**config.mk**
```make
export PLATFORM = asap7
export DESIGN_NAME = sw_job_scheduler
export DESIGN_NICKNAME = d
export VERILOG_FILES = /design/src/rtl/sw_job_scheduler.sv
export SDC_FILE = /design/constraint.sdc
export NUM_CORES = 1
export LEC_CHECK = 0
export CAP_MARGIN = 20
export CORE_ASPECT_RATIO = 1.25
export CORE_MARGIN = 1.2
export CORE_UTILIZATION = 45
export CORNER = BC
export DETAILED_ROUTE_END_ITERATION = 16
export DONT_BUFFER_PORTS = 1
export PLACE_DENSITY = 0.62
export SYNTH_ARGS = -nofsm -noshare
export SYNTH_HDL_FRONTEND = slang
export SYNTH_SLANG_ARGS = --single-unit
```
**constraint.sdc**
```tcl
# times in ps, capacitances in fF
create_clock -name clk -period 653 [get_ports clk]
set_input_delay 32.65 -clock clk [delete_from_list [all_inputs] [get_ports clk]]
set_output_delay 32.65 -clock clk [all_outputs]
set_load 0.5 [all_outputs]
```
**src/rtl/sw_job_scheduler.sv**
```systemverilog
// Job sequencer in front of the Smith-Waterman engine: queues jobs, drives set-T/start, returns tagged scores.
// Optional watchdog on engine waits is enabled by defining SW_SCHED_TIMEOUT_EN.
module sw_job_scheduler #(
  parameter int QUEUE_DEPTH = 4,
  parameter int QUEUE_LOG   = 2,
  parameter int RES_W       = 16,
  parameter int MATCH_W     = 4,
  parameter int TAG_W       = 4,
  parameter int GUARD_CYC   = 3,
  parameter int TIMEOUT_CYC = 65535
) (
  input  logic               clk,
  input  logic               rst,
  input  logic               i_job_valid,
  output logic               o_job_ready,
  input  logic               i_job_set_t,
  input  logic [MATCH_W-1:0] i_job_match,
  input  logic [MATCH_W-1:0] i_job_mismatch,
  input  logic [7:0]         i_job_alpha,
  input  logic [7:0]         i_job_beta,
  output logic               o_res_valid,
  input  logic               i_res_ready,
  output logic [RES_W-1:0]   o_res,
  output logic [TAG_W-1:0]   o_res_tag,
  output logic               o_res_err,
  output logic               o_eng_set_t,
  output logic               o_eng_start,
  input  logic               i_eng_busy,
  input  logic [RES_W-1:0]   i_eng_result,
  input  logic               i_eng_valid,
  output logic [MATCH_W-1:0] o_eng_match,
  output logic [MATCH_W-1:0] o_eng_mismatch,
  output logic [7:0]         o_eng_alpha,
  output logic [7:0]         o_eng_beta,
  output logic               o_eng_param_valid,
  output logic               o_t_loaded
);

  typedef struct packed {
    logic               set_t;
    logic [MATCH_W-1:0] match;
    logic [MATCH_W-1:0] mismatch;
    logic [7:0]         alpha;
    logic [7:0]         beta;
    logic [TAG_W-1:0]   tag;
  } job_t;

  typedef enum logic [2:0] {
    S_IDLE, S_PARAM, S_LOAD_T, S_WAIT_T, S_START, S_CALC, S_WAIT_IDLE, S_REPORT
  } state_t;

  localparam int GW = $clog2(GUARD_CYC + 2);
  localparam logic [GW-1:0]        GUARD_LD  = GW'(GUARD_CYC);
  localparam logic [GW-1:0]        GUARD_ONE = GW'(1);
  localparam logic [QUEUE_LOG:0]   CNT_ONE   = (QUEUE_LOG+1)'(1);
  localparam logic [QUEUE_LOG:0]   CNT_FULL  = (QUEUE_LOG+1)'(QUEUE_DEPTH);
  localparam logic [QUEUE_LOG-1:0] PTR_ONE   = QUEUE_LOG'(1);
  localparam logic [TAG_W-1:0]     TAG_ONE   = TAG_W'(1);

  job_t                 r_mem [QUEUE_DEPTH];
  job_t                 w_entry;
  logic [QUEUE_LOG-1:0] r_wr_ptr, r_rd_ptr;
  logic [QUEUE_LOG:0]   r_count, w_count_next;
  logic                 r_job_ready;
  logic [TAG_W-1:0]     r_tag_cnt;
  logic                 w_push, w_pop;

  state_t               r_state;
  job_t                 r_job;
  logic [GW-1:0]        r_guard;
  logic [RES_W-1:0]     r_cap_res;
  logic                 r_err;
  logic                 r_eng_set_t, r_eng_start, r_param_valid, r_t_loaded;
  logic [MATCH_W-1:0]   r_eng_match, r_eng_mismatch;
  logic [7:0]           r_eng_alpha, r_eng_beta;
  logic                 r_res_valid, r_res_err;
  logic [RES_W-1:0]     r_res;
  logic [TAG_W-1:0]     r_res_tag;
`ifdef SW_SCHED_TIMEOUT_EN
  localparam logic [15:0] WD_LIM = 16'(TIMEOUT_CYC - 1);
  logic [15:0]          r_wdog;
`endif

  assign w_entry = {i_job_set_t, i_job_match, i_job_mismatch, i_job_alpha, i_job_beta, r_tag_cnt};
  assign w_push  = i_job_valid & r_job_ready;
  // A held result blocks the next pop unless the host takes it this very cycle.
  assign w_pop   = (r_state == S_IDLE) && (r_count != '0) && (!r_res_valid || i_res_ready);

  always_comb begin
    w_count_next = r_count;
    if (w_push && !w_pop)
      w_count_next = r_count + CNT_ONE;
    else if (!w_push && w_pop)
      w_count_next = r_count - CNT_ONE;
  end

  always_ff @(posedge clk) begin
    if (w_push)
      r_mem[r_wr_ptr] <= w_entry;
  end

  always_ff @(posedge clk or posedge rst) begin
    if (rst) begin
      r_wr_ptr    <= '0;
      r_rd_ptr    <= '0;
      r_count     <= '0;
      r_job_ready <= 1'b1;
      r_tag_cnt   <= '0;
    end else begin
      if (w_push) begin
        r_wr_ptr  <= r_wr_ptr + PTR_ONE;
        r_tag_cnt <= r_tag_cnt + TAG_ONE;
      end
      if (w_pop)
        r_rd_ptr <= r_rd_ptr + PTR_ONE;
      r_count     <= w_count_next;
      r_job_ready <= (w_count_next != CNT_FULL);
    end
  end

  always_ff @(posedge clk or posedge rst) begin
    if (rst) begin
      r_state        <= S_IDLE;
      r_job          <= '0;
      r_guard        <= '0;
      r_cap_res      <= '0;
      r_err          <= 1'b0;
      r_eng_set_t    <= 1'b0;
      r_eng_start    <= 1'b0;
      r_param_valid  <= 1'b0;
      r_t_loaded     <= 1'b0;
      r_eng_match    <= '0;
      r_eng_mismatch <= '0;
      r_eng_alpha    <= '0;
      r_eng_beta     <= '0;
      r_res_valid    <= 1'b0;
      r_res_err      <= 1'b0;
      r_res          <= '0;
      r_res_tag      <= '0;
`ifdef SW_SCHED_TIMEOUT_EN
      r_wdog         <= '0;
`endif
    end else begin
      r_eng_set_t   <= 1'b0;
      r_eng_start   <= 1'b0;
      r_param_valid <= 1'b0;
      if (r_guard != '0)
        r_guard <= r_guard - GUARD_ONE;
      if (r_res_valid && i_res_ready)
        r_res_valid <= 1'b0;

      case (r_state)
        S_IDLE: begin
          if (w_pop) begin
            r_job   <= r_mem[r_rd_ptr];
            r_state <= S_PARAM;
          end
        end
        S_PARAM: begin
          r_eng_match    <= r_job.match;
          r_eng_mismatch <= r_job.mismatch;
          r_eng_alpha    <= r_job.alpha;
          r_eng_beta     <= r_job.beta;
          r_param_valid  <= 1'b1;
          r_guard        <= '0;
          if (r_job.set_t)
            r_state <= S_LOAD_T;
          else if (!r_t_loaded) begin
            r_err     <= 1'b1;
            r_cap_res <= '0;
            r_state   <= S_REPORT;
          end else
            r_state <= S_START;
        end
        S_LOAD_T: begin
          r_eng_set_t <= 1'b1;
          r_guard     <= GUARD_LD;
          r_state     <= S_WAIT_T;
`ifdef SW_SCHED_TIMEOUT_EN
          r_wdog      <= '0;
`endif
        end
        S_WAIT_T: begin
          // Busy from the engine lags the pulse, so it is trusted only after the guard.
          if (r_guard == '0 && !i_eng_busy) begin
            r_t_loaded <= 1'b1;
            r_state    <= S_START;
          end
`ifdef SW_SCHED_TIMEOUT_EN
          else if (r_wdog == WD_LIM) begin
            r_t_loaded <= 1'b0;
            r_err      <= 1'b1;
            r_cap_res  <= '0;
            r_state    <= S_REPORT;
          end else
            r_wdog <= r_wdog + 16'd1;
`endif
        end
        S_START: begin
          r_eng_start <= 1'b1;
          r_guard     <= GUARD_LD;
          r_err       <= 1'b0;
          r_state     <= S_CALC;
`ifdef SW_SCHED_TIMEOUT_EN
          r_wdog      <= '0;
`endif
        end
        S_CALC: begin
          if (i_eng_valid) begin
            r_cap_res <= i_eng_result;
            r_state   <= S_WAIT_IDLE;
          end
`ifdef SW_SCHED_TIMEOUT_EN
          else if (r_wdog == WD_LIM) begin
            r_err     <= 1'b1;
            r_cap_res <= '0;
            r_state   <= S_REPORT;
          end else
            r_wdog <= r_wdog + 16'd1;
`endif
        end
        S_WAIT_IDLE: begin
          if (r_guard == '0 && !i_eng_busy)
            r_state <= S_REPORT;
        end
        S_REPORT: begin
          r_res_valid <= 1'b1;
          r_res       <= r_cap_res;
          r_res_tag   <= r_job.tag;
          r_res_err   <= r_err;
          r_state     <= S_IDLE;
        end
        default: r_state <= S_IDLE;
      endcase
    end
  end

  assign o_job_ready       = r_job_ready;
  assign o_res_valid       = r_res_valid;
  assign o_res             = r_res;
  assign o_res_tag         = r_res_tag;
  assign o_res_err         = r_res_err;
  assign o_eng_set_t       = r_eng_set_t;
  assign o_eng_start       = r_eng_start;
  assign o_eng_match       = r_eng_match;
  assign o_eng_mismatch    = r_eng_mismatch;
  assign o_eng_alpha       = r_eng_alpha;
  assign o_eng_beta        = r_eng_beta;
  assign o_eng_param_valid = r_param_valid;
  assign o_t_loaded        = r_t_loaded;

endmodule

```
After elaboration in Yosys (flattened, before gate mapping)
Memories as Yosys holds them, arrays and structs flattened. A register that Yosys moved wholly into a read port is not among the register bits.
Cells that the tools add are included.
{"block": "word_totals", "regBits": 85, "mem_bits_rw": 116, "inputBits": 47, "output_inout_bits": 51, "elab_cells": 93, "mem_count": 1}
{"block": "op_classes", "add_sub_neg": 6, "n_eq_ne": 14, "mux": 25, "bitwise_logic": 1, "reduce_logical": 25}
{"memory": "r_mem", "depth": 4, "word_bits": 29, "rd": 1, "rd_clocked_by_memory_dff": 1, "write_ports": 1, "line_no": "60", "source": "job_t r_mem [QUEUE_DEPTH];"}
{"op": "$mux 16", "count": 3}
{"op": "$pmux 16 s2", "count": 1}
{"op": "$mux 3", "count": 8}
{"op": "$pmux 3 s8", "count": 1}
{"op": "$eq 3x3->1 const B", "count": 4}
{"op": "$ne 2x2->1 const B", "count": 6}
{"op": "$mux 1", "count": 9}
{"op": "$reduce_bool 3->1", "count": 3}
{"op": "$reduce_and 4->1", "count": 2}
{"op": "$eq 3x2->1 const B", "count": 2}
{"op": "$logic_and 1x1->1", "count": 6}
{"op": "$logic_not 3->1", "count": 2}
{"op": "$pmux 3 s2", "count": 1}
{"op": "$reduce_bool 2->1", "count": 3}
{"op": "$sub 3x1->3 const B", "count": 2}
{"op": "$add 2x1->2 const B", "count": 2}
{"op": "$add 4x1->4 const B", "count": 1}
{"op": "$logic_not 1->1", "count": 4}
{"op": "$reduce_and 2->1", "count": 2}
{"op": "$add 3x1->3 const B", "count": 1}
{"op": "$eq 3x1->1 const B", "count": 1}
{"op": "$ne 3x3->1 const B", "count": 1}
{"op": "$reduce_and 3->1", "count": 1}
{"op": "$mux 2", "count": 1}
{"op": "other kinds (4)", "count": 4}

Logic depth before layout (Yosys ltp)
Gate-level depths: netlist (run 1).
{"block": "depth", "ltp_word": 7, "ltp_mapped": 7, "mapped_depth_nobuf": 4}

Worst setup path before layout (run 1)
No wires, ideal clock.
{"block": "synth_path", "path_type": "register to register", "start": "register r_state[2]", "end": "register r_job[10] (netlist bit)", "setup_time_ps": 14.7, "arrival_time_ps": 170.6, "required_ps": 638.3, "path_slack_ps": 467.8, "stages_incl_launch_ff": 6, "n_path_buf": 2, "synth_period_minus_slack_ps": 185.2, "cell_sequence": "DFFASRHQNx1 AND3x1 OA211x2 BUFx2 BUFx2 OA21x2"}
{"block": "synth_via", "elab_chain_cells": 4}
{"item": "start, declared", "line_no": "68", "source": "state_t r_state;"}
{"item": "start signal, assigned", "line_no": "123", "source": "r_state <= S_IDLE;"}
{"item": "start signal, assigned", "line_no": "156", "source": "r_state <= S_PARAM;"}
{"item": "start signal, assigned", "line_no": "167", "source": "r_state <= S_LOAD_T;"}
{"item": "$logic_not 3->1 (*)", "line_no": "87, 152"}
{"item": "$logic_and 1x1->1 (2 in series)", "line_no": "87", "source": "assign w_pop = (r_state == S_IDLE) && (r_count != '0) && (!r_res_valid || i_res_ready);"}
{"item": "$reduce_and 2->1 (no line) (*)"}
{"item": "end signal, assigned", "line_no": "155", "source": "r_job <= r_mem[r_rd_ptr];"}
{"item": "end, declared", "line_no": "69", "source": "job_t r_job;"}
Mark *: on every way between the ends. The rest lies on a longest branch, timed or not.
A chain may end at the register's enable or synchronous reset.

Worst setup path after layout (run 1)
{"block": "layout_path", "start": "register r_state[0]", "end": "register r_cap_res[1]"}
{"block": "layout_via", "elab_chain_cells": 3}
{"item": "$eq 3x1->1 or $eq 3x3->1 (tied branches)", "line_no": "152", "source": "case (r_state)"}
{"item": "$ne 2x2->1 (no line) or $reduce_bool 2->1 (tied branches)"}
{"item": "$reduce_and 4->1 (no line)"}
{"item": "end signal, assigned", "line_no": "210", "source": "r_cap_res <= i_eng_result;"}
{"item": "end, declared", "line_no": "71", "source": "logic [RES_W-1:0] r_cap_res;"}
Parallel ways exist; a longest one is shown, timed or not.

==> flow_results.org, run 1 <==
** Die
- After floorplanning, the core was divided into 74 placement rows.
- Vertical extent of the die :: around 23 um
- Std-Cell Core Area :: 323.7 sq um
- I/O pin count :: 98
- Starting density of the core :: 46.05%
- The floorplan step defined a die boundary enclosing 424.9 sq um.
- The floorplan step set the die width to around 19 um.

** Place
- Post-detailed-placement cell area :: 153.1 sq um
- Buffers on Ports :: 0
- Once detailed placement completed, the half-perimeter wirelength came to 1783 um.
- RePlAce Congestion :: between 0.5 and 0.6

** Finish
- Cells fill 54.60% of the core in the end.
- Ratio of cells with drive above 1 in the final layout :: 35.75%
- Syn-to-layout area delta :: 18.57%
- Diode count :: 0
- The finished cells cover roughly 180 sq um.
- In the final design database the tool counted around 1,400 nets.
- Fill cell count :: 1,663

** Yosys
- By area the synthesized netlist is led by DFFASRHQNx1_ASAP7_75t_R 29%, DFFHQNx1_ASAP7_75t_R 23%, AO21x1_ASAP7_75t_R 7.2%.
- Area share of the largest cell type after synthesis :: 28.99%
- Count of yosys warnings during synthesis :: 1
- Counting flops and latches in the post-synthesis netlist gives 230.
- The number of different library cells used by synthesis comes to 32.
- Leading area contributor after synthesis :: DFFASRHQNx1_ASAP7_75t_R
- Each instance of the synthesized netlist takes up on average 0.1374 sq um.
- Post-synthesis async set-or-reset flop share :: around half
- Yosys instantiated no cell more often than INVx1_ASAP7_75t_R.
- After synthesis, the most frequently instantiated cells are 166 x INVx1_ASAP7_75t_R, 123 x AO21x1_ASAP7_75t_R, 116 x DFFHQNx1_ASAP7_75t_R, 114 x DFFASRHQNx1_ASAP7_75t_R, 89 x OA21x2_ASAP7_75t_R.
- Synthesis produced 1,085 cells.
- After synthesis, flip-flops and latches occupy approximately 52% of the total area.
- The cell area that synthesis handed to floorplanning was 149.1 sq um.
- Dominant register cell in the synthesized netlist :: DFFHQNx1_ASAP7_75t_R

** Global route
- M3 layer usage reported by global route :: 16.98%
- Wire length of the first global-routing pass :: about 4600 um
- Global-route M2 utilization :: 19.54%
- M4 Usage GRT :: roughly 1.7%
- Global routing used 8.201% of the available tracks across all layers.
- Total gr overflow :: 0
- Maximum number of pins on one net before global-route repair :: 95
- The via count of the first global-routing pass is 9,159.
- Layer carrying the most global-route usage :: M2

** Route
- Before antenna repair, the detailed router went through 4 iterations.
- Aggregate routed wire length :: 2897 um
- Violation count after the first detailed-route iteration :: 243
- WL per Instance :: 1.863 um
- For this run, design rule violations remaining after detail routing come to 0.
- Count of vias placed by the detailed router :: 10,010
- Count of nets left with antenna violations after detail routing :: 0
- Vias per cell :: 6.437

** Run status
- Outcome :: finished clean

** Critical path
- STA puts the critical path data required time at between 700 and 800 ps.
- Nature of the critical path endpoint :: register
- Critical-path maximum fanout :: 32
- By startpoint and endpoint, the worst setup path is classified as reg2reg.
- CP arrival :: 394 ps
- Critical path startpoint category :: register

** Pwr
- Leakage power figure :: 93.23 nW
- Areal power density over the cells :: 16,160 nW/um^2
- The worst-case IR drop observed on VDD is 5.062 mV.

** STA
- Clock period minus worst slack :: roughly 330 ps
- # setup viols final :: 0
- In the finished design, the share of the clock period the worst path needs comes to 51.00%.
- Setup repair after global routing left no endpoint under its margin.
- Measured slew at the worst slew-check pin :: around 250 ps
- Worst Clk Skew :: 7.680 ps
- The number of max-slew violations in the final report was 0.
- Headroom to the max-slew limit came out at between 20% and 30%.
- Final-report hold violation count :: 0
- Achievable clock frequency :: 3003 MHz
- In the final timing run, aggregate negative setup slack is 0 ps.

** Clocking
- Once the clock tree was built, the resizer swapped 0 gates to a different size.
- The root buffer cell chosen for the clock tree is BUFx4_ASAP7_75t_R.
- Clock latency of the later-clocked register in the worst-skew pair :: between 70 and 80 ps
- Counting every sink on the clock net gives 230.
- Clock tree synthesis inserted a total of 27 buffers.
- TritonCTS built the clock tree.
- Buffer levels on the longest clock path :: 3
- Count of H-tree levels built during CTS :: 1
- CTS clk-pin slew, worst paths :: 13 ps

** Worst hold path
- The worst hold path belongs to the class in2async.

** Job
- Max-cap viol count :: 0
## routing by layer
layer	share of wire, %	wire length (um)	vias up
M7	0	0	-
M6	0	0	0
M5	2.6	76	0
M4	9.3	270	73
M3	48	1400	448
M2	40	1150	5494
M1	-	-	3995
## cell families after synthesis
| kind of cell | Yosys count | share of synthesized area [%] |
|---|---|---|
| and+or+nand+nor | 309 | 18.33 |
| AOI/OAI and AO/OA | 291 | 19.81 |
| buffers and inverters | 241 | 8.745 |
| DFF | 230 | 51.69 |
| xor gates and xnor gates | 13 | 1.399 |
| other | 1 | 0.02935 |
## report_power, final
| group | switching, mW | total [mW] | internal (mW) | leakage, nW |
|---|---|---|---|---|
| registers | 0.187 | 1.18 | 0.988 | 31.3 |
| logic | 0.549 | 1.23 | 0.683 | 56.2 |
| clock network | 0.190 | 0.447 | 0.257 | 5.76 |
| total | 0.927 | 2.86 | 1.93 | 93.2 |
## what timing repair did
action	4_1_cts	5_1_grt
setup buffers	0	0
hold buffers	229	0
hold endpoints to repair	171	0
## final timing paths
path | from | to | slack [ps] | depth (start not counted)
max | r_state[0] | r_cap_res[1] | 320 | 5
min | rst | r_cap_res[2] | 1 | 5
max reg2reg | r_state[0] | r_cap_res[1] | 320 | 5
min reg2reg | r_mem[3][3] | r_mem[3][3] | 37 | 1
max in group asynchronous | rst | o_job_ready | 576 | 5
min in group clk | i_eng_valid | r_state[0] | 4 | 4
## cell type report
| class | instances | area, sq um | area share [%] |
|---|---|---|---|
| well taps | 148 | 4.316 | 2.442 |
| inverters | 168 | 7.392 | 4.183 |
| repair buffers | 232 | 17.07 | 9.661 |
| flip-flops and latches | 230 | 77.04 | 43.59 |
| clock inverters | 3 | 0.2187 | 0.1238 |
| clock buffers | 47 | 6.721 | 3.803 |
| multi-input cells | 613 | 58.98 | 33.37 |
| tie cells | 114 | 4.986 | 2.822 |
## sequential cells by signal (all words and copies together), names as in the netlist
signal and count:
o_eng_beta 8, r_rd_ptr 2, r_count 3, r_guard 3, r_tag_cnt 4, o_eng_match 4
o_res_valid 1, o_eng_set_t 1, o_eng_alpha 8, o_res_err 1, o_eng_mismatch 4, o_res 16
o_t_loaded 1, o_eng_param_valid 1, o_job_ready 1, r_cap_res 16, o_res_tag 4, r_err 1
r_mem 116, r_job 29, r_state 3, o_eng_start 1, r_wr_ptr 2
## through the flow
step	std cells	total power [mW]	hold WS [ps]	worst slack [ps]
2_1_floorplan	1198	2.215	35.46	323.0
3_3_place_gp	1276	2.286	36.33	332.8
3_5_place_dp	1276	2.294	36.63	327.4
4_1_cts	1555	2.857	0.3739	321.8
5_1_grt	1555	2.961	0.2109	306.2
6_report	1555	2.855	1.468	320.0
## placed cells by master (no fill, tap or decap), drive strengths merged
cell	n
AND2	34
AND3	24
AND4	6
AO21	123
AO221	7
AO32	2
AO33	1
AOI21	6
AOI211	2
AOI22	2
BUF	279
DFFASRHQN	114
DFFHQN	116
INV	171
NAND2	80
NAND3	1
NOR2	88
OA21	89
OA211	57
OAI22	2
OR2	21
OR3	50
OR4	2
OR5	3
TIEHI	114
XNOR2	9
XOR2	4
## critical path, cell delays in order (launching register included)
cell and delay, ps:
DFFASRHQNx1_ASAP7_75t_R 104, INVx1_ASAP7_75t_R 46, AND2x2_ASAP7_75t_R 59, AOI22x1_ASAP7_75t_R 64, AO21x1_ASAP7_75t_R 23, BUFx2_ASAP7_75t_R 13
No activity file was read; power rests on OpenSTA's default activity.
==> run 2: changes to the inputs <==
- clock period: 653 -> 315 ps (I/O delays scaled with it)
==> run 2 against run 1 <==
  * Clock-buffer cell count did not move
  * Critical endpoint is now r_cap_res[4]
  * Global-route usage rose by 0.22 points
  * Combinational power rose by 110%
  * Power rose by 110%
  * Highest routed layer unchanged
  * Clock power rose by 120%
  * Cell area rose by 3.5%
==> flow_results.org, run 2 (same netlist as run 1, synthesis figures left out) <==
** Route
- The length of the first detailed-routing pass in iterations was 3 (-1).
- Vias per cell :: 6.296 (-2.2%)
- The total detailed-routing wirelength came to 2963 um (+2.3%).
- The routed wirelength normalized by instance count came to 1.825 um (-2.1%).
- Count of vias placed by the detailed router :: 10,230 (+2.1%)
- The violation count after the first detailed-route iteration was 201 (-17%).
- Count of nets left with antenna violations after detail routing :: 0 (unchanged)
- Post-detailed-route DRC marker count :: 0 (unchanged)

** Finish
- Post-layout net count :: 1,503 (+4.9%)
- The library cell used most frequently in the layout, excluding fill and tap cells, is BUFx2_ASAP7_75t_R.
- Final Instance Area :: 183.0 sq um (+3.5%)
- The library cells used most frequently in the layout, excluding fill and tap cells, are 293 x BUFx2_ASAP7_75t_R, 166 x INVx1_ASAP7_75t_R, 123 x AO21x1_ASAP7_75t_R.
- Syn-to-layout area delta :: 22.75%
- The number of antenna repair diodes was 0 (unchanged).
- The share of cells above drive strength 1 is 38.75% (+3.0 points).
- Largest register FFs :: 116 (unchanged)
- More flip-flops sit in one register than any other, and that register is r_mem.
- Biggest regs :: r_mem: 116 flops, r_job: 29 flops

** Global route
- Wire length of the first global-routing pass :: 4725 um (+3.2%)
- The global-route total usage across every layer was 8.418% (+0.22 points).
- Maximum number of pins on one net before global-route repair :: 81 (-15%)
- The global route total overflow was 0 (unchanged).
- Number of global-route vias before repair :: 9,471 (+3.4%)

** STA
- Setup repair after global routing left no endpoint under its margin.
- Fraction of the cycle the final worst path needs :: 81.68% (+31 points)
- The setup total negative slack came to 0 ps (unchanged).
- Pins over their slew limit :: 0 (unchanged)
- The minimum clock period came to 257.3 ps (-75.74 ps).
- Worst Hold Slack :: 5.193 ps (+3.725 ps)
- Worst Clk Skew :: 6.663 ps (-1.017 ps)
- The top achievable clock speed is 3887 MHz (+29%).
- # setup viols final :: 0 (unchanged)
- Measured slew at the worst slew-check pin :: 194.6 ps (-55.83 ps)
- The setup slack of the critical path after layout is 57.71 ps (-262.3 ps).
- The count of endpoints failing hold in the final timing report came to 0 (unchanged).
- The tightest slew margin relative to the limit was 39.17% (+17 points).

** Critical path
- Critical path startpoint category :: register
- Nature of the critical path endpoint :: register
- Cell with the largest stage delay on the worst path :: DFFASRHQNx1_ASAP7_75t_R
- Required @ worst endpoint :: 374 ps (-340 ps)
- Critical-path maximum fanout :: 19 (-41%)
- Ordered cell list for the critical path :: NOR2x1, AND2x2, AOI22x1, AO21x1, BUFx2
- The delay contributed by the slowest stage of the critical path came to 80 ps (-24 ps).
- CP arrival :: 316 ps (-78 ps)
- Worst setup path category :: reg2reg
- Grouping stages by cell kind, the critical path spends the most delay in flip-flops.
- The worst path buffer plus inverter count came to 1 (-1).
- The register-to-register setup slack was 58 ps (-262 ps).

** Place
- The final RePlAce weighted congestion is 0.5422 (about the same).
- Buffers on Ports :: 0 (unchanged)
- The area after detailed placement is 154.5 sq um (+0.95%).
- Worst slack at placement :: 78.26 ps (-249.1 ps)
- HPWL Detailed :: 1853 um (+3.9%)

** Pwr
- Leakage power figure :: 98.04 nW (+5.2%)
- The worst supply voltage drop on vdd is 11.30 mV (+120%).
- The total power is 6.031 mW (+110%).
- The power per cell area is 32,960 nW/um^2 (+100%).

** Die
- The die footprint was 424.9 sq um (unchanged).
- Std-Cell Core Area :: 323.7 sq um (unchanged)
- Starting density of the core :: 46.05% (unchanged)
- The die width came to 18.68 um (unchanged).
- I/O pin count :: 98 (unchanged)
- Cell row count :: 74 (unchanged)
- The die height was 22.75 um (unchanged).

** Clocking
- In this run the clock root is driven by a BUFx4_ASAP7_75t_R.
- Count of H-tree levels built during CTS :: 1 (unchanged)
- TritonCTS built the clock tree.
- Total CTS buffers :: 26 (-3.7%)
- Post-CTS setup repair buffer count :: 0 (unchanged)
- The quantity of gates resized following cts is 0 (unchanged).
- The number of hold buffers added after cts was 268 (+17%).
- Clock Sinks :: 230 (unchanged)
- The clock insertion delay at the later pin of the skew report came to 75 ps (-2 ps).
- The maximum buffer depth of the clock tree is 3 (unchanged).
- The clock transition time at the flip-flop clock pins of the worst setup and hold paths came to 13 ps (about the same).

** Job
- The max-capacitance violation count was 0 (unchanged).

** Run status
- Outcome :: finished clean

** Worst hold path
- Hold crit path type :: in2reg
[run 2: final cells by class]
type / count / area [sq um]
fillers: 1746 / 140.7
flip-flops and latches: 230 / 77.04
multi-input cells: 613 / 58.98
repair buffers: 303 / 22.69
clock buffers: 47 / 7.523
inverters: 168 / 7.392
tie cells: 114 / 4.986
well taps: 148 / 4.316
clock inverters: 1 / 0.04374
[run 2: stage by stage]
step | utilization [%] | std cells
finish | 56.53 | 1624
CTS | 56.12 | 1606
global placement | 47.75 | 1290
detailed placement | 47.75 | 1290
global route | 56.53 | 1624
floorplan | - | 1198
[run 2: final timing paths]
path / from / end / depth (start not counted)
worst max-delay path: r_state[2] / r_cap_res[4] / 5
worst min-delay path: i_job_alpha[3] / r_mem[1][15] / 6
worst max register to register: r_state[2] / r_cap_res[4] / 5
worst min register to register: r_mem[3][0] / r_mem[3][0] / 1
max in group asynchronous: rst / r_rd_ptr[0] / 7
min in group asynchronous: rst / r_job[1] / 6
[run 2: metal layers]
metal  share of wire [%]  routed length [um]  global-route usage, %  up-vias
M7                     0                   0                      0        -
M6                     0                   0                      0        0
M5                   2.3                  67                  1.635        0
M4                   8.8                 260                  1.651       66
M3                    49                1456                  17.87      441
M2                    40                1178                  19.72     5584
M1                     -                   -                      -     4134
[run 2: report_power, final]
part           switching (mW)  internal (mW)  total, mW
clock                   0.391          0.609       1.00
sequential              0.356           2.05       2.40
combinational            1.19           1.44       2.63
total                    1.93           4.10       6.03
[run 2: worst register-to-register path: stages (launching register included)]
cell and delay (ps):
DFFASRHQNx1_ASAP7_75t_R 80, NOR2x1_ASAP7_75t_R 33, AND2x2_ASAP7_75t_R 39, AOI22x1_ASAP7_75t_R 51, AO21x1_ASAP7_75t_R 27, BUFx2_ASAP7_75t_R 13
==> run 3: changes to the inputs <==
- clock period: 315 -> 240 ps (I/O delays scaled with it)
==> run 3 against run 2 <==
  * Non-clock buffer count rose by 51
  * First-iteration DRC count rose by 10%
  * Die area did not move
  * Clock-buffer cell count unchanged
  * Clock power increased by 29%
  * Via count up 3.1%
  * Routed wire length is 0.10% lower
==> flow_results.org, run 3 (same netlist as run 1, synthesis figures left out) <==
** Job
- The max-capacitance violation count is 0 (unchanged).

** Route
- The violation count after the first detailed-route iteration was 221 (+10%).
- The final routed DRC violation total was 0 (unchanged).
- Count of nets left with antenna violations after detail routing :: 0 (unchanged)
- The via count of the routed design is 10,540 (+3.1%).
- The length of the first detailed-routing pass in iterations was 4 (+1).
- Vias per cell :: 6.297 (about the same)
- WL per Instance :: 1.768 um (-3.1%)
- Aggregate routed wire length :: 2960 um (-0.10%)

** Die
- The die width came to 18.68 um (unchanged).
- Vertical extent of the die :: 22.75 um (unchanged)
- Cell row count :: 74 (unchanged)
- The die footprint is 424.9 sq um (unchanged).
- The core region area is 323.7 sq um (unchanged).
- I/O pin count :: 98 (unchanged)
- The effective utilization at floorplan was 46.05% (unchanged).

** Clocking
- The maximum buffer depth of the clock tree is 3 (unchanged).
- Cts repair resizes :: 0 (unchanged)
- Post-CTS setup repair buffer count :: 0 (unchanged)
- TritonCTS built the clock tree.
- Count of H-tree levels built during CTS :: 1 (unchanged)
- Total CTS buffers :: 26 (unchanged)
- CTS placed an instance of BUFx4_ASAP7_75t_R at the clock tree root.
- Clock Sinks :: 230 (unchanged)
- The clock transition time at the flip-flop clock pins of the worst setup and hold paths was 13 ps (about the same).
- The clock insertion delay at the later pin of the skew report was 75 ps (about the same).

** Critical path
- The setup path with the least slack is of type reg2reg.
- The register-to-register setup slack was 9 ps (-48 ps).
- Cell with the largest stage delay on the worst path :: DFFASRHQNx1_ASAP7_75t_R
- Required @ worst endpoint :: 306 ps (-68 ps)
- Nature of the critical path endpoint :: register
- The cell that appears most often on the critical path is BUFx2_ASAP7_75t_R.
- CP arrival :: 296 ps (-19 ps)
- The critical path goes through NOR2x1, AO33x2, AND3x1, BUFx2, AO21x1, BUFx2, BUFx2.
- Largest incremental delay on the critical path :: 60 ps (-19 ps)
- Critical path startpoint category :: register
- Critical-path maximum fanout :: 16 (-3)

** Finish
- In the final layout, the registers with the most flip-flops are r_mem: 116 flops, r_job: 29 flops.
- Final cell count without fillers :: 1,674 (+3.1%)
- The share of cells above drive strength 1 came to 40.83% (+2.1 points).
- Most common library cell in the layout ignoring fill and taps :: BUFx2_ASAP7_75t_R
- The number of antenna repair diodes was 0 (unchanged).
- Counting flops per register, the top entry is r_mem.
- The layout filler cell count is 1,667 (-4.5%).
- The post-layout instance area is 187.0 sq um (+2.2%).
- Fraction of the core area covered by cells at the end of the flow :: 57.77% (+1.2 points)
- The number of flip-flops in the largest register is 116 (unchanged).
- Leaving out fill and tap cells, the most frequent cells in the layout are 337 x BUFx2_ASAP7_75t_R, 165 x INVx1_ASAP7_75t_R, 123 x AO21x1_ASAP7_75t_R.
- The multi-input combinational cell area was 58.98 sq um (unchanged).
- The net count of the finished layout came to 1,554 (+3.4%).
- Syn-to-layout area delta :: 25.44%
- The register cell area after layout was 77.04 sq um (unchanged).

** STA
- # setup viols final :: 0 (unchanged)
- The tightest slew margin relative to the limit was 55.96% (+17 points).
- Achievable clock frequency :: 4337 MHz (+12%)
- Unrepaired setup endpoints after global routing :: no
- The post-route clock skew is 6.962 ps (+0.2991 ps).
- The count of endpoints failing hold in the final timing report came to 0 (unchanged).
- The number of max-slew violations in the final report was 0 (unchanged).
- Final worst-path setup slack :: 9.445 ps (-48.26 ps)
- Setup Total Neg Slack :: 0 ps (unchanged)
- Fraction of the cycle the final worst path needs :: 96.06% (+14 points)
- Clock period minus worst slack :: 230.6 ps (-26.74 ps)
- The worst-margin pin slew was 140.9 ps (-53.72 ps).
- Worst Hold Slack :: 0.4089 ps (-4.785 ps)

** Pwr
- The leakage dissipation came to 101.0 nW (+3.0%).
- Largest vdd supply drop :: 14.18 mV (+25%)
- Areal power density over the cells :: 43,070 nW/um^2 (+31%)
- Power after layout :: 8.053 mW (+34%)

** Global route
- The global-route total usage across every layer came to 8.125% (-0.29 points).
- The maximum number of pins on one net before global-route repair came to 77 (-4.9%).
- Number of global-route vias before repair :: 9,394 (-0.81%)
- The first-pass GRT wire length came to 4620 um (-2.2%).
- Total gr overflow :: 0 (unchanged)

** Place
- The area after detailed placement came to 155.7 sq um (+0.75%).
- The sum of net half-perimeters after detailed placement came to 1880 um (+1.4%).
- Placed Instances :: 1,300 (+0.78%)
- Worst slack at placement :: 34.63 ps (-43.63 ps)
- The port buffer count came to 0 (unchanged).
- RePlAce Congestion :: 0.5338 (-1.5%)

** Worst hold path
- Hold crit path type :: in2reg

** Run status
- Outcome :: finished clean
-- run 3: path summary, 6_finish.rpt --
path / end / from / cells past startpoint
setup / recovery: r_cap_res[11] / r_state[2] / 7
hold / removal: r_cap_res[12] / i_eng_valid / 4
setup reg to reg: r_cap_res[11] / r_state[2] / 7
hold reg to reg: r_mem[3][3] / r_mem[3][3] / 1
max in group asynchronous: o_res_valid / rst / 8
min in group asynchronous: o_eng_mismatch[2] / rst / 7
-- run 3: per-layer routing --
metal  global-route usage, %  part of all wire, %  wire length [um]
M2                     20.01                   41              1203
M3                     16.24                   48              1406
M4                     1.845                  9.5               280
M5                     1.587                  2.3                69
M6                         0                    0                 0
M7                         0                    0                 0
-- run 3: worst max-delay path: cells and delay by family, from the launching register on --
| kind | cells | cell delay, ps |
|---|---|---|
| DFF | 1 | 60 |
| buffers and inverters | 3 | 40 |
| and+or+nand+nor | 2 | 47 |
| AOI/OAI and AO/OA | 2 | 69 |
-- run 3: repair_timing --
action / 4_1_cts / 5_1_grt
hold buffers: 270 / 57
endpoints found under the setup margin: 0 / 0
hold endpoints to repair: 292 / 22
-- run 3: layout make-up --
class                           count  area share [%]
Tap cell                          148           2.308
Inverter                          168           3.954
Timing Repair Buffer              354           14.36
Clock buffer                       47           3.969
Multi-Input combinational cell    613           31.54
Sequential cell                   230           41.20
Tie cell                          114           2.667
-- run 3: report_power, final --
group	internal (mW)	switching [mW]
combinational	2.00	1.63
clock	0.784	0.507
sequential	2.69	0.449
total	5.47	2.58
